## config.mk

```make
export PLATFORM = asap7
export DESIGN_NAME = awb_gain_ctrl
export DESIGN_NICKNAME = d
export VERILOG_FILES = /design/src/rtl/awb_pkg.sv /design/src/rtl/awb_serial_div.sv /design/src/rtl/awb_gain_ctrl.sv
export SDC_FILE = /design/constraint.sdc
export NUM_CORES = 1
export LEC_CHECK = 0
export ABC_AREA = 1
export BUFFER_PORTS_ARGS = -buffer_cell BUFx2_ASAP7_75t_R
export CAP_MARGIN = 10
export CORE_MARGIN = 1.5
export CORE_UTILIZATION = 45
export CORNER = TC
export DETAILED_ROUTE_END_ITERATION = 8
export GPL_TIMING_DRIVEN = 1
export HOLD_SLACK_MARGIN = 6.0
export PLACE_DENSITY = 0.78
export SYNTH_ARGS = -nofsm -noshare
export SYNTH_HDL_FRONTEND = slang
export SYNTH_SLANG_ARGS = --single-unit
```

## constraint.sdc

```tcl
# times in ps, capacitances in fF
create_clock -name clk -period 380 [get_ports clk]
set_clock_uncertainty 20 [all_clocks]
set_input_delay 38 -clock clk [delete_from_list [all_inputs] [get_ports clk]]
set_output_delay 38 -clock clk [all_outputs]
set_load 3 [all_outputs]
```

## src/rtl/awb_pkg.sv

```systemverilog
// Shared widths, gain constants and controller state encoding for the
// grey-world auto-white-balance gain path.
package awb_pkg;

  localparam int unsigned AWB_SUM_W  = 29;
  localparam int unsigned AWB_FRAC   = 8;
  localparam int unsigned AWB_GAIN_W = 10;

  localparam logic [AWB_GAIN_W-1:0] GAIN_UNITY = AWB_GAIN_W'(1 << AWB_FRAC);
  localparam logic [AWB_GAIN_W-1:0] GAIN_SAT   = '1;

  typedef enum logic [1:0] {
    ST_IDLE  = 2'd0,
    ST_DIV_R = 2'd1,
    ST_DIV_B = 2'd2,
    ST_DONE  = 2'd3
  } awb_state_e;

endpackage

```

## src/rtl/awb_serial_div.sv

```systemverilog
// Fixed-latency restoring divider: one load/check cycle, Q_W iteration
// cycles, one result cycle. Zero divisor and overflow bypass the iterations.
module awb_serial_div
  import awb_pkg::*;
#(
  parameter int unsigned     DEN_W   = AWB_SUM_W,
  parameter int unsigned     SHIFT   = AWB_FRAC,
  parameter int unsigned     Q_W     = AWB_GAIN_W,
  parameter logic [Q_W-1:0]  Q_UNITY = GAIN_UNITY,
  parameter logic [Q_W-1:0]  Q_SAT   = GAIN_SAT
) (
  input  logic                   clk,
  input  logic                   rst,
  input  logic                   start,
  input  logic [DEN_W+SHIFT-1:0] numerator,
  input  logic [DEN_W-1:0]       denominator,
  output logic                   done,
  output logic [Q_W-1:0]         quotient
);

  localparam int unsigned CNT_W = $clog2(Q_W + 2);
  localparam int unsigned CMP_W = DEN_W + Q_W + 1;

  logic [CNT_W-1:0] cnt_q, cnt_d;
  logic [DEN_W-1:0] rem_q, rem_d;
  logic [DEN_W-1:0] den_q, den_d;
  logic [Q_W-1:0]   nlo_q, nlo_d;
  logic [Q_W-1:0]   quo_q, quo_d;
  logic             bypass_q, bypass_d;
  logic             done_q, done_d;
  logic [DEN_W:0]   trial_c;

  // Remainder starts as numerator >> Q_W, which is already below the divisor
  // once overflow is excluded, so exactly Q_W quotient bits remain.
  always_comb begin
    cnt_d    = cnt_q;
    rem_d    = rem_q;
    den_d    = den_q;
    nlo_d    = nlo_q;
    quo_d    = quo_q;
    bypass_d = bypass_q;
    done_d   = 1'b0;
    trial_c  = {rem_q, nlo_q[Q_W-1]};
    if (start) begin
      cnt_d    = CNT_W'(1);
      den_d    = denominator;
      nlo_d    = numerator[Q_W-1:0];
      rem_d    = DEN_W'(numerator >> Q_W);
      quo_d    = '0;
      bypass_d = 1'b0;
      if (denominator == '0) begin
        quo_d    = Q_UNITY;
        bypass_d = 1'b1;
      end else if (CMP_W'(numerator) >= (CMP_W'(denominator) << Q_W)) begin
        quo_d    = Q_SAT;
        bypass_d = 1'b1;
      end
    end else if (cnt_q != '0) begin
      cnt_d = cnt_q + CNT_W'(1);
      if ((cnt_q <= CNT_W'(Q_W)) && !bypass_q) begin
        nlo_d = nlo_q << 1;
        if (trial_c >= {1'b0, den_q}) begin
          rem_d = DEN_W'(trial_c - {1'b0, den_q});
          quo_d = {quo_q[Q_W-2:0], 1'b1};
        end else begin
          rem_d = DEN_W'(trial_c);
          quo_d = {quo_q[Q_W-2:0], 1'b0};
        end
      end
      if (cnt_q == CNT_W'(Q_W))     done_d = 1'b1;
      if (cnt_q == CNT_W'(Q_W + 1)) cnt_d  = '0;
    end
  end

  always_ff @(posedge clk) begin
    if (rst) begin
      cnt_q    <= '0;
      rem_q    <= '0;
      den_q    <= '0;
      nlo_q    <= '0;
      quo_q    <= '0;
      bypass_q <= 1'b0;
      done_q   <= 1'b0;
    end else begin
      cnt_q    <= cnt_d;
      rem_q    <= rem_d;
      den_q    <= den_d;
      nlo_q    <= nlo_d;
      quo_q    <= quo_d;
      bypass_q <= bypass_d;
      done_q   <= done_d;
    end
  end

  assign done     = done_q;
  assign quotient = quo_q;

endmodule

```

## src/rtl/awb_gain_ctrl.sv

```systemverilog
// Grey-world AWB gain controller: computes G/R and G/B on a shared serial
// divider, shadows the results and commits them only at frame start.
module awb_gain_ctrl
  import awb_pkg::*;
#(
  parameter int unsigned SUM_W  = AWB_SUM_W,
  parameter int unsigned FRAC   = AWB_FRAC,
  parameter int unsigned GAIN_W = AWB_GAIN_W
) (
  input  logic              clk,
  input  logic              rst,
  input  logic              stats_valid,
  input  logic [SUM_W-1:0]  sum_r,
  input  logic [SUM_W-1:0]  sum_g,
  input  logic [SUM_W-1:0]  sum_b,
  input  logic              frame_start,
  input  logic              enable,
  output logic [GAIN_W-1:0] gain_r,
  output logic [GAIN_W-1:0] gain_g,
  output logic [GAIN_W-1:0] gain_b,
  output logic              gain_update,
  output logic              busy,
  output logic              overrun
);

  localparam int unsigned         NUM_W = SUM_W + FRAC;
  localparam logic [GAIN_W-1:0]   UNITY = GAIN_W'(1 << FRAC);
  localparam logic [GAIN_W-1:0]   SAT   = '1;

  awb_state_e        state_q, state_d;
  logic [SUM_W-1:0]  sum_r_q, sum_r_d, sum_g_q, sum_g_d, sum_b_q, sum_b_d;
  logic              div_start_q, div_start_d;
  logic [GAIN_W-1:0] quo_r_q, quo_r_d;
  logic [GAIN_W-1:0] pend_r_q, pend_r_d, pend_b_q, pend_b_d;
  logic              pend_valid_q, pend_valid_d;
  logic [GAIN_W-1:0] gain_r_q, gain_r_d, gain_b_q, gain_b_d;
  logic              gain_update_q, gain_update_d;
  logic              busy_q, busy_d;
  logic              overrun_q, overrun_d;
  logic [NUM_W-1:0]  div_num_c;
  logic [SUM_W-1:0]  div_den_c;
  logic              div_done;
  logic [GAIN_W-1:0] div_quot;

  assign div_num_c = NUM_W'(sum_g_q) << FRAC;
  assign div_den_c = (state_q == ST_DIV_B) ? sum_b_q : sum_r_q;

  awb_serial_div #(
    .DEN_W  (SUM_W),
    .SHIFT  (FRAC),
    .Q_W    (GAIN_W),
    .Q_UNITY(UNITY),
    .Q_SAT  (SAT)
  ) u_div (
    .clk        (clk),
    .rst        (rst),
    .start      (div_start_q),
    .numerator  (div_num_c),
    .denominator(div_den_c),
    .done       (div_done),
    .quotient   (div_quot)
  );

  // Sequencer, shadow registers and frame-start commit.
  always_comb begin
    state_d       = state_q;
    sum_r_d       = sum_r_q;
    sum_g_d       = sum_g_q;
    sum_b_d       = sum_b_q;
    div_start_d   = 1'b0;
    quo_r_d       = quo_r_q;
    pend_r_d      = pend_r_q;
    pend_b_d      = pend_b_q;
    pend_valid_d  = pend_valid_q;
    gain_r_d      = gain_r_q;
    gain_b_d      = gain_b_q;
    overrun_d     = overrun_q;

    unique case (state_q)
      ST_IDLE: begin
        if (stats_valid) begin
          sum_r_d     = sum_r;
          sum_g_d     = sum_g;
          sum_b_d     = sum_b;
          div_start_d = 1'b1;
          state_d     = ST_DIV_R;
        end
      end
      ST_DIV_R: begin
        if (div_done) begin
          quo_r_d     = div_quot;
          div_start_d = 1'b1;
          state_d     = ST_DIV_B;
        end
      end
      ST_DIV_B: begin
        if (div_done) state_d = ST_DONE;
      end
      ST_DONE:  state_d = ST_IDLE;
      default:  state_d = ST_IDLE;
    endcase

    if (stats_valid && (state_q != ST_IDLE)) overrun_d = 1'b1;

    if (frame_start) begin
      if (!enable) begin
        gain_r_d = UNITY;
        gain_b_d = UNITY;
      end else if (pend_valid_q) begin
        gain_r_d     = pend_r_q;
        gain_b_d     = pend_b_q;
        pend_valid_d = 1'b0;
      end
    end

    // Divider still holds the blue quotient while in DONE.
    if (state_q == ST_DONE) begin
      pend_r_d     = quo_r_q;
      pend_b_d     = div_quot;
      pend_valid_d = 1'b1;
    end

    busy_d        = (state_d != ST_IDLE);
    gain_update_d = (gain_r_d != gain_r_q) || (gain_b_d != gain_b_q);
  end

  always_ff @(posedge clk) begin
    if (rst) begin
      state_q       <= ST_IDLE;
      sum_r_q       <= '0;
      sum_g_q       <= '0;
      sum_b_q       <= '0;
      div_start_q   <= 1'b0;
      quo_r_q       <= '0;
      pend_r_q      <= UNITY;
      pend_b_q      <= UNITY;
      pend_valid_q  <= 1'b0;
      gain_r_q      <= UNITY;
      gain_b_q      <= UNITY;
      gain_update_q <= 1'b0;
      busy_q        <= 1'b0;
      overrun_q     <= 1'b0;
    end else begin
      state_q       <= state_d;
      sum_r_q       <= sum_r_d;
      sum_g_q       <= sum_g_d;
      sum_b_q       <= sum_b_d;
      div_start_q   <= div_start_d;
      quo_r_q       <= quo_r_d;
      pend_r_q      <= pend_r_d;
      pend_b_q      <= pend_b_d;
      pend_valid_q  <= pend_valid_d;
      gain_r_q      <= gain_r_d;
      gain_b_q      <= gain_b_d;
      gain_update_q <= gain_update_d;
      busy_q        <= busy_d;
      overrun_q     <= overrun_d;
    end
  end

  assign gain_r      = gain_r_q;
  assign gain_g      = UNITY;
  assign gain_b      = gain_b_q;
  assign gain_update = gain_update_q;
  assign busy        = busy_q;
  assign overrun     = overrun_q;

endmodule

```

==> results.sh, run 1 <==
export IMPL_synth_top_area_cell="DFFHQNx1"
export IMPL_drt_wirelength_per_cell_um=2.239
export IMPL_worst_path_buf_inv=5
export IMPL_chipHeight_um=24.86
export IMPL_core_um2=471.2
export IMPL_whs_ps=6.787
export IMPL_ant_nets=0
export IMPL_setup_tns_ps=-295.7
export IMPL_vias_per_cell=7.447
export IMPL_synthDistinctLibCells=41
export IMPL_route_m4_wl_um=607
export IMPL_hold_class="in -> reg"
export IMPL_drtIter0Drc=319
export IMPL_routed_via_count=17420
export IMPL_rsz0062_at_grt="yes"
export IMPL_violations="negative setup slack"
export IMPL_ir_drop_uv=12410
export IMPL_netlist_area_um2=215.0
export IMPL_fin_crit_sh=1.057
export IMPL_syn_inst=1794
export IMPL_synth_top_area_frac=0.2984
export IMPL_clock_sinks=220
export IMPL_slew_violations=0
export IMPL_grt_max_degree=69
export IMPL_crit_path_cell_trace="BUFx6f -> INVx5 -> NOR2x2 -> BUFx6f -> BUFx4f -> NAND2x1 -> AOI21x1 -> NOR2x1 -> NAND2x1 -> NOR2x1 -> NAND2x1 -> NOR2x1 -> OAI21x1 -> NAND2x2 -> AOI21x1 -> BUFx6f -> AOI21x1"
export IMPL_wl_m3_um=2577
export IMPL_period_needed_ps=401.6
export IMPL_tightest_slew_ps=185.8
export IMPL_yosysWarnings=1
export IMPL_syn_area_per_cell_um2=0.1199
export IMPL_crit_slowest_cell="DFFHQNx2"
export IMPL_ioPinCount=125
export IMPL_nFillCells=2071
export IMPL_yosysSeqAreaShare=0.2984
export IMPL_cp_arrival_ps=451
export IMPL_clk_latency_ps=84
export IMPL_r2r_slack_ps=-22
export IMPL_synthFlopType="DFFHQNx1"
export IMPL_numPortBuffers=114
export IMPL_setup_slack_ps=-21.64
export IMPL_gr_total_overflow=0
export IMPL_crit_fanout=7
export IMPL_drive_gt1_frac=0.3726
export IMPL_powerDensity_nw_per_um2=17980
export IMPL_drt_pass1_iterations=4
export IMPL_m2_length_um=1904
export IMPL_final_cell_mix="302 x BUFx2, 223 x INVx1, 222 x NAND2x1"
export IMPL_die_x_um=24.86
export IMPL_cts_buffers_inserted=14
export IMPL_maxCapViolations=0
export IMPL_insertedDiodeCount=0
export IMPL_startpoint_type="flop"
export IMPL_layout_commonest_cell="BUFx2"
export IMPL_end_kind="flop"
export IMPL_fin_nets=2265
export IMPL_p_leak_nw=244.8
export IMPL_gp_congestion=0.6116
export IMPL_route_detailed_drc=0
export IMPL_timing_fmax_mhz=2490
export IMPL_rows=80
export IMPL_worstSetupPathType="reg -> reg"
export IMPL_die_area_um2=617.9
export IMPL_grt_util_all_layers=0.09858
export IMPL_setup_viol=25
export IMPL_grt_pass1_vias=15890
export IMPL_maxSlewHeadroom=0.4194
export IMPL_cts_buffer_depth=3
export IMPL_start_util=0.4563
export IMPL_dpl_hpwl_um=3842
export IMPL_cp_data_required_time_ps=429
export IMPL_tritoncts="done"
export IMPL_cpPeakStageDelay_ps=67
export IMPL_critical_path_top_delay_family="simple AND/OR/NAND/NOR gates"
export IMPL_status="complete, but fails checks"
export IMPL_path_clk_slew_ps=17
export IMPL_areaGrowthSynthToFinish_pct=19.60
export IMPL_routed_wl_um=5237
export IMPL_ys_async_sr_fraction=0
export IMPL_synth_area_top_cells="DFFHQNx1 30%, NAND2x1 10%, AOI21x1 8.7%"
export IMPL_grt_first_pass_wirelength_um=8097
export IMPL_ys_ff_latch=220
export IMPL_cts_root_buf="BUFx8"
export IMPL_htreeDepth=1
export IMPL_finalHoldViolations=0
[cell type report]
class	count	area, um^2	share of cell area
Multi-Input combinational cell	1231	132.7	0.5159
Tie cell	10	0.4374	0.001701
Timing Repair Buffer	465	39.63	0.1541
Clock buffer	19	4.841	0.01882
Clock inverter	4	0.4228	0.001644
Inverter	230	10.31	0.04008
Tap cell	160	4.666	0.01814
Sequential cell	220	64.18	0.2496
[stage by stage]
step	worst slack (ps)	area, um^2	utilization	instances	total power, mW
floorplan	-0.1655	215.4	-	1802	3.152
global placement	-23.57	231.2	0.4907	2093	3.526
detailed placement	-29.15	231.2	0.4907	2093	3.552
CTS	-14.23	254.2	0.5394	2325	4.286
global route	-31.15	257.2	0.5457	2339	4.777
finish	-21.64	257.2	0.5457	2339	4.624
[registers in the layout, indices dropped and copies added (netlist names), 10 cells and up]
name,cells
gain_b,10
gain_r,10
pend_b_q,10
pend_r_q,10
quo_r_q,10
sum_b_q,29
sum_g_q,29
sum_r_q,29
u_div.den_q,29
u_div.quotient,10
u_div.rem_q,29
[tightest hold or removal path: cells and delay by family]
| kind | cells | cell delay, ps |
|---|---|---|
| and+or+nand+nor | 1 | 16 |
| buffers and inverters | 2 | 29 |
| AOI/OAI and AO/OA | 1 | 23 |
[report_power, final]
group | total, mW | internal (mW) | switching, mW | leakage (nW)
Clock | 0.524 | 0.270 | 0.254 | 7.94
Combinational | 3.24 | 1.46 | 1.78 | 188
Sequential | 0.863 | 0.801 | 0.0624 | 49.0
[Yosys cell counts (51+ instances only)]
| master | number |
|---|---|
| OAI21x1 | 94 |
| NOR2x1 | 172 |
| DFFHQNx1 | 220 |
| OA211x2 | 87 |
| OR4x1 | 73 |
| AOI21x1 | 160 |
| AO21x1 | 82 |
| INVx1 | 227 |
| NAND2x1 | 250 |
| OA21x2 | 51 |
| BUFx2 | 94 |
[timing repair]
action                     in CTS  in global routing
pin swaps                      31                 29
setup endpoints to repair      21                 40
hold buffers                  186                  1
gates cloned                    2                  2
setup buffers                  21                 13
gates resized for setup        31                 35
hold endpoints to repair      101                  1
[logic make-up (layout without fill, tap and decap cells)]
logic type	after synthesis	count (layout)	share of synthesized area
buffers and inverters	341	718	0.09263
AOI/OAI and AO/OA	548	548	0.2886
xor gates and xnor gates	71	71	0.05296
adders and majority gates	3	3	0.002170
and+or+nand+nor	609	609	0.2649
DFF	220	220	0.2984
other	2	10	0.0004069
[per-layer routing]
layer | part of all wire | GRT usage | vias up
M7 | 0 | 0 | -
M6 | 0 | 0 | 0
M5 | 0.028 | 0.02038 | 2
M4 | 0.12 | 0.02054 | 120
M3 | 0.49 | 0.2031 | 1182
M2 | 0.36 | 0.2334 | 9378
M1 | - | - | 6736
[path summary, 6_finish.rpt]
kind                             startpoint  depth (start not counted)                 to
worst min-delay path              sum_b[23]                          4        sum_b_q[23]
worst min register to register  pend_r_q[0]                          1        pend_r_q[0]
worst max register to register   state_q[0]                         17  u_div.quotient[4]
worst max-delay path             state_q[0]                         17  u_div.quotient[4]
Note: power is estimated with default switching activity, not from simulation.
==> run 2: changes to the inputs <==
--- a/config.mk
+++ b/config.mk
@@ -9,12 +9,12 @@
 export BUFFER_PORTS_ARGS = -buffer_cell BUFx2_ASAP7_75t_R
 export CAP_MARGIN = 10
 export CORE_MARGIN = 1.5
-export CORE_UTILIZATION = 45
+export CORE_UTILIZATION = 41
 export CORNER = TC
 export DETAILED_ROUTE_END_ITERATION = 8
 export GPL_TIMING_DRIVEN = 1
 export HOLD_SLACK_MARGIN = 6.0
-export PLACE_DENSITY = 0.78
+export PLACE_DENSITY = 0.73
 export SYNTH_ARGS = -nofsm -noshare
 export SYNTH_HDL_FRONTEND = slang
 export SYNTH_SLANG_ARGS = --single-unit
==> results.sh, run 2 (same netlist as run 1, synthesis figures left out) <==
export IMPL_htreeDepth=1
export IMPL_violations="negative setup slack"
export IMPL_power_switching_mw=2.084
export IMPL_fin_util=0.4977
export IMPL_rsz0062_at_grt="yes"
export IMPL_tritoncts="done"
export IMPL_crit_path_cell_trace="INVx5 -> NOR2x2 -> BUFx12f -> BUFx3 -> NAND2x1 -> AOI21x1 -> BUFx3 -> NOR2x1 -> AOI21x1 -> OAI21x1 -> AOI21x1 -> NAND2x2 -> AOI21x1 -> BUFx6f -> AOI21x1"
export IMPL_drive_gt1_frac=0.3701
export IMPL_routed_via_count=17440
export IMPL_powerDensity_nw_per_um2=17780
export IMPL_dpl_hpwl_um=3949
export IMPL_period_needed_ps=390.9
export IMPL_final_cells=2351
export IMPL_layout_commonest_cell="BUFx2"
export IMPL_timing_fmax_mhz=2558
export IMPL_fin_nets=2268
export IMPL_tightest_slew_ps=222.5
export IMPL_cpMostUsedCell="AOI21x1"
export IMPL_m2_length_um=2056
export IMPL_vias_per_cell=7.416
export IMPL_core_um2=518.1
export IMPL_start_util=0.4150
export IMPL_maxCapViolations=0
export IMPL_cts_buffers_inserted=14
export IMPL_grt_max_degree=104
export IMPL_fin_crit_sh=1.029
export IMPL_clkPwrFrac=0.129
export IMPL_ir_drop_uv=9921
export IMPL_crit_slowest_cell="DFFHQNx2"
export IMPL_hold_class="in -> reg"
export IMPL_die_x_um=25.90
export IMPL_maxSlewHeadroom=0.3048
export IMPL_setup_viol=26
export IMPL_p_comb_frac=0.683
export IMPL_chipHeight_um=25.90
export IMPL_gr_total_overflow=0
export IMPL_finalHoldViolations=0
export IMPL_wl_m3_um=2587
export IMPL_status="complete, but fails checks"
export IMPL_route_m4_wl_um=545
export IMPL_multi_input_area_um2=132.3
export IMPL_setup_slack_ps=-10.86
export IMPL_cts_buffer_depth=3
export IMPL_critical_path_top_delay_family="buffers and inverters"
export IMPL_place_inst=2105
export IMPL_routed_wl_um=5328
export IMPL_areaGrowthSynthToFinish_pct=19.92
export IMPL_power_share_sequential=0.188
export IMPL_crit_fanout=15
export IMPL_switching_share=0.4547
export IMPL_clock_sinks=220
export IMPL_slew_violations=0
export IMPL_worst_path_buf_inv=5
export IMPL_die_area_um2=670.8
export IMPL_numPortBuffers=114
export IMPL_cts_root_buf="BUFx8"
export IMPL_routed_top_layer="M5"
export IMPL_gp_congestion=0.5823
export IMPL_route_detailed_drc=0
export IMPL_cpPeakStageDelay_ps=75
export IMPL_ant_nets=0
export IMPL_insertedDiodeCount=0
export IMPL_worstSetupPathType="reg -> reg"
export IMPL_final_cell_mix="304 x BUFx2, 232 x NAND2x1, 223 x INVx1"
export IMPL_clk_latency_ps=84
export IMPL_dp_slack_ps=-24.99
export IMPL_startpoint_type="flop"
export IMPL_nFillCells=2359
export IMPL_drtIter0Drc=379
export IMPL_p_leak_nw=245.8
export IMPL_cp_data_required_time_ps=429
export IMPL_p_int_mw=2.499
export IMPL_rows=84
export IMPL_drt_pass1_iterations=4
export IMPL_grt_first_pass_wirelength_um=8164
export IMPL_end_kind="flop"
export IMPL_regArea_um2=64.17
export IMPL_path_clk_slew_ps=17
export IMPL_ioPinCount=125
export IMPL_whs_ps=11.56
export IMPL_grt_util_all_layers=0.09214
export IMPL_grt_pass1_vias=15770
export IMPL_cp_arrival_ps=439
export IMPL_drt_wirelength_per_cell_um=2.266
[run 2: final timing paths]
kind	start	to	slack [ps]	cells after the start
min reg2reg	pend_b_q[4]	pend_b_q[4]	33	1
max reg2reg	state_q[0]	u_div.quotient[3]	-11	15
max	state_q[0]	u_div.quotient[3]	-11	15
min	sum_g[11]	sum_g_q[11]	12	4
[run 2: layer usage]
metal,track usage,vias to the layer above
M7,0,-
M6,0,0
M5,0.01637,0
M4,0.01873,133
M3,0.1896,1120
M2,0.2205,9440
M1,-,6743
[run 2: cell type report]
type | count | share of cell area
tie cells | 10 | 0.001696
clock inverters | 2 | 0.0006785
inverters | 230 | 0.03998
flip-flops and latches | 220 | 0.2489
well taps | 168 | 0.01900
clock buffers | 22 | 0.02347
multi-input cells | 1231 | 0.5133
repair buffers | 468 | 0.1531
[run 2: per-stage QoR]
step	instance area, um^2	TNS (ps)	total power, mW
floorplan	215.4	-1.158	3.152
global placement	232.1	-152.3	3.535
detailed placement	232.1	-216.9	3.557
CTS	254.0	-64.05	4.193
global route	257.8	-635.2	4.717
finish	257.8	-126.1	4.584
[run 2: power by group through the flow]
| stage | Clock, mW | Sequential [mW] | Combinational (mW) |
|---|---|---|---|
| floorplan | 0 | 0.884 | 2.27 |
| global placement | 0 | 0.883 | 2.65 |
| detailed placement | 0 | 0.885 | 2.67 |
| CTS | 0.594 | 0.863 | 2.74 |
| global route | 0.614 | 0.865 | 3.24 |
| finish | 0.592 | 0.863 | 3.13 |
[run 2: timing repair]
| action | CTS | global route |
|---|---|---|
| resized for setup | 20 | 37 |
| hold buffers | 187 | 2 |
| gates cloned | 3 | 3 |
| endpoints found under the setup margin | 21 | 40 |
| endpoints found under the hold margin | 105 | 2 |
| pin swaps | 21 | 34 |
| setup buffers | 8 | 19 |
[run 2: worst register-to-register path, stage delays in order (launching register included)]
cell and delay, ps:
DFFHQNx2 75, INVx5 14, NOR2x2 19, BUFx12f 24
BUFx3 35, NAND2x1 13, AOI21x1 15, BUFx3 22
NOR2x1 12, AOI21x1 14, OAI21x1 19, AOI21x1 18
NAND2x2 20, AOI21x1 15, BUFx6f 25, AOI21x1 15
==> run 3: changes to the inputs <==
--- a/config.mk
+++ b/config.mk
@@ -5,14 +5,13 @@
 export SDC_FILE = /design/constraint.sdc
 export NUM_CORES = 1
 export LEC_CHECK = 0
-export ABC_AREA = 1
 export BUFFER_PORTS_ARGS = -buffer_cell BUFx2_ASAP7_75t_R
 export CAP_MARGIN = 10
 export CORE_MARGIN = 1.5
 export CORE_UTILIZATION = 41
 export CORNER = TC
 export DETAILED_ROUTE_END_ITERATION = 8
-export GPL_TIMING_DRIVEN = 1
+export GPL_TIMING_DRIVEN = 0
 export HOLD_SLACK_MARGIN = 6.0
 export PLACE_DENSITY = 0.73
 export SYNTH_ARGS = -nofsm -noshare
==> results.sh, run 3 <==
export IMPL_yosysSeqAreaShare=0.3320
export IMPL_fin_crit_sh=1.114
export IMPL_end_kind="flop"
export IMPL_gp_congestion=0.6066
export IMPL_final_cell_mix="464 x BUFx2, 215 x DFFHQNx1, 178 x NAND2x1"
export IMPL_synth_top_area_cell="DFFHQNx1"
export IMPL_netlist_area_um2=193.3
export IMPL_ant_nets=0
export IMPL_clock_sinks=220
export IMPL_startpoint_type="flop"
export IMPL_fin_util=0.5172
export IMPL_clk_latency_ps=87
export IMPL_vias_per_cell=7.809
export IMPL_cts_buffers_inserted=14
export IMPL_synth_compound_area_frac=0.3003
export IMPL_rsz0062_at_grt="yes"
export IMPL_status="complete, but fails checks"
export IMPL_drt_pass1_iterations=6
export IMPL_power_mw=3.029
export IMPL_path_clk_slew_ps=22
export IMPL_rows=79
export IMPL_drive_gt1_frac=0.5272
export IMPL_synthXorXnorAreaFrac=0.05711
export IMPL_ys_ff_latch=220
export IMPL_synthAdderAreaFrac=0.01260
export IMPL_yosysWarnings=1
export IMPL_cp_arrival_ps=471
export IMPL_drt_wirelength_per_cell_um=2.610
export IMPL_tritoncts="done"
export IMPL_chipHeight_um=24.71
export IMPL_cts_root_buf="BUFx8"
export IMPL_ys_async_sr_fraction=0
export IMPL_setup_slack_ps=-43.42
export IMPL_ioPinCount=125
export IMPL_wl_m3_um=2883
export IMPL_cts_buffer_depth=3
export IMPL_tightest_slew_ps=93.86
export IMPL_synth_top_area_frac=0.3320
export IMPL_die_area_um2=610.6
export IMPL_core_um2=461.9
export IMPL_grt_pass1_vias=14720
export IMPL_yosys_area_share_simple=0.2177
export IMPL_die_x_um=24.71
export IMPL_final_cells=2159
export IMPL_areaGrowthSynthToFinish_pct=23.60
export IMPL_maxSlewHeadroom=0.7067
export IMPL_p_leak_nw=229.4
export IMPL_synthFlopType="DFFHQNx1"
export IMPL_routed_via_count=16860
export IMPL_syn_inst=1536
export IMPL_htreeDepth=1
export IMPL_synthDistinctLibCells=48
export IMPL_violations="negative setup slack"
export IMPL_yosysMostFrequentCell="DFFHQNx1"
export IMPL_gr_total_overflow=0
export IMPL_hold_class="in -> reg"
export IMPL_place_inst=1816
export IMPL_synth_comb_area_leader="compound AO/OA/AOI/OAI gates"
export IMPL_routed_wl_um=5636
export IMPL_m2_length_um=1988
export IMPL_start_util=0.4184
export IMPL_synth_area_top_cells="DFFHQNx1 33%, OA211x2 9.5%, NAND2x1 8.1%"
export IMPL_grt_max_degree=25
export IMPL_fin_nets=2086
export IMPL_finalHoldViolations=0
export IMPL_numPortBuffers=114
export IMPL_syn_area_per_cell_um2=0.1258
export IMPL_period_needed_ps=423.4
export IMPL_dpl_hpwl_um=4084
export IMPL_insertedDiodeCount=0
export IMPL_crit_fanout=10
export IMPL_layout_commonest_cell="BUFx2"
export IMPL_slew_violations=0
export IMPL_ir_drop_uv=5655
export IMPL_grt_first_pass_wirelength_um=8264
export IMPL_maxCapViolations=0
export IMPL_route_m4_wl_um=633
export IMPL_setup_viol=40
export IMPL_cp_data_required_time_ps=428
export IMPL_powerDensity_nw_per_um2=12680
export IMPL_route_detailed_drc=0
export IMPL_worstSetupPathType="reg -> reg"
export IMPL_timing_fmax_mhz=2362
export IMPL_synthTopCellsByCount="220 x DFFHQNx1, 180 x NAND2x1, 157 x OA211x2, 144 x INVx1, 100 x AND2x2"
export IMPL_grt_util_all_layers=0.1050
export IMPL_setup_tns_ps=-1263
export IMPL_drtIter0Drc=405
## run 3: worst max-delay path, cell delays in order, from the launching register on
cell	delay, ps
DFFHQNx2	80
BUFx6f	32
AND3x1	20
AO21x2	35
XNOR2x2	33
AND4x1	35
AND5x1	42
OA211x2	38
OA21x2	34
OA211x2	30
## run 3: final cells by class
class                           instances  area (um^2)
Buffer                                113        9.798
Clock buffer                           22        6.007
Clock inverter                          2       0.1750
Fill cell                            2095        223.0
Inverter                              146        6.517
Multi-Input combinational cell       1055        114.5
Sequential cell                       220        64.22
Tap cell                              158        4.607
Tie cell                               10       0.4374
Timing Repair Buffer                  433        32.57
## run 3: through the flow
step	hold slack (ps)	worst slack, ps	instance area [um^2]
2_1_floorplan	37.40	-35.50	194.3
6_report	7.074	-43.42	238.9
3_3_place_gp	41.73	-68.32	207.2
3_5_place_dp	42.64	-72.39	207.2
4_1_cts	6.083	-38.40	235.1
5_1_grt	9.803	-43.16	238.9
## run 3: where the power goes
part           internal, mW  switching [mW]  total, mW
Clock                 0.335           0.259      0.594
Combinational         0.852           0.762       1.61
Sequential            0.761          0.0594      0.820
Total                  1.95            1.08       3.03
## run 3: worst paths after layout
path,startpoint,end,depth (start not counted),slack [ps]
setup / recovery,state_q[0],u_div.quotient[4],9,-43
hold / removal,rst,u_div.rem_q[5],4,7
setup reg to reg,state_q[0],u_div.quotient[4],9,-43
hold reg to reg,u_div.den_q[27],u_div.den_q[27],1,44
## run 3: kinds of logic (layout without fill, tap and decap cells)
family / Yosys count / after routing
compound gates: 499 / 500
flops: 220 / 220
other cells: 2 / 10
simple gates: 469 / 469
buf+inv: 260 / 716
xor+xnor: 68 / 68
fa+ha+maj: 18 / 18
## run 3: repair_timing
item	in CTS	in global routing
setup endpoints to repair	40	80
endpoints found under the hold margin	102	0
gates cloned	2	3
pin swaps	22	32
resized for setup	22	35
hold buffers	266	0
setup buffers	19	30
## run 3: layer usage
| layer | GRT usage | vias to the layer above | part of all wire |
|---|---|---|---|
| M4 | 0.02647 | 119 | 0.11 |
| M1 | - | 6262 | - |
| M3 | 0.2278 | 1294 | 0.51 |
| M2 | 0.2348 | 9185 | 0.35 |
| M5 | 0.01822 | 0 | 0.023 |
| M7 | 0 | - | 0 |
| M6 | 0 | 0 | 0 |
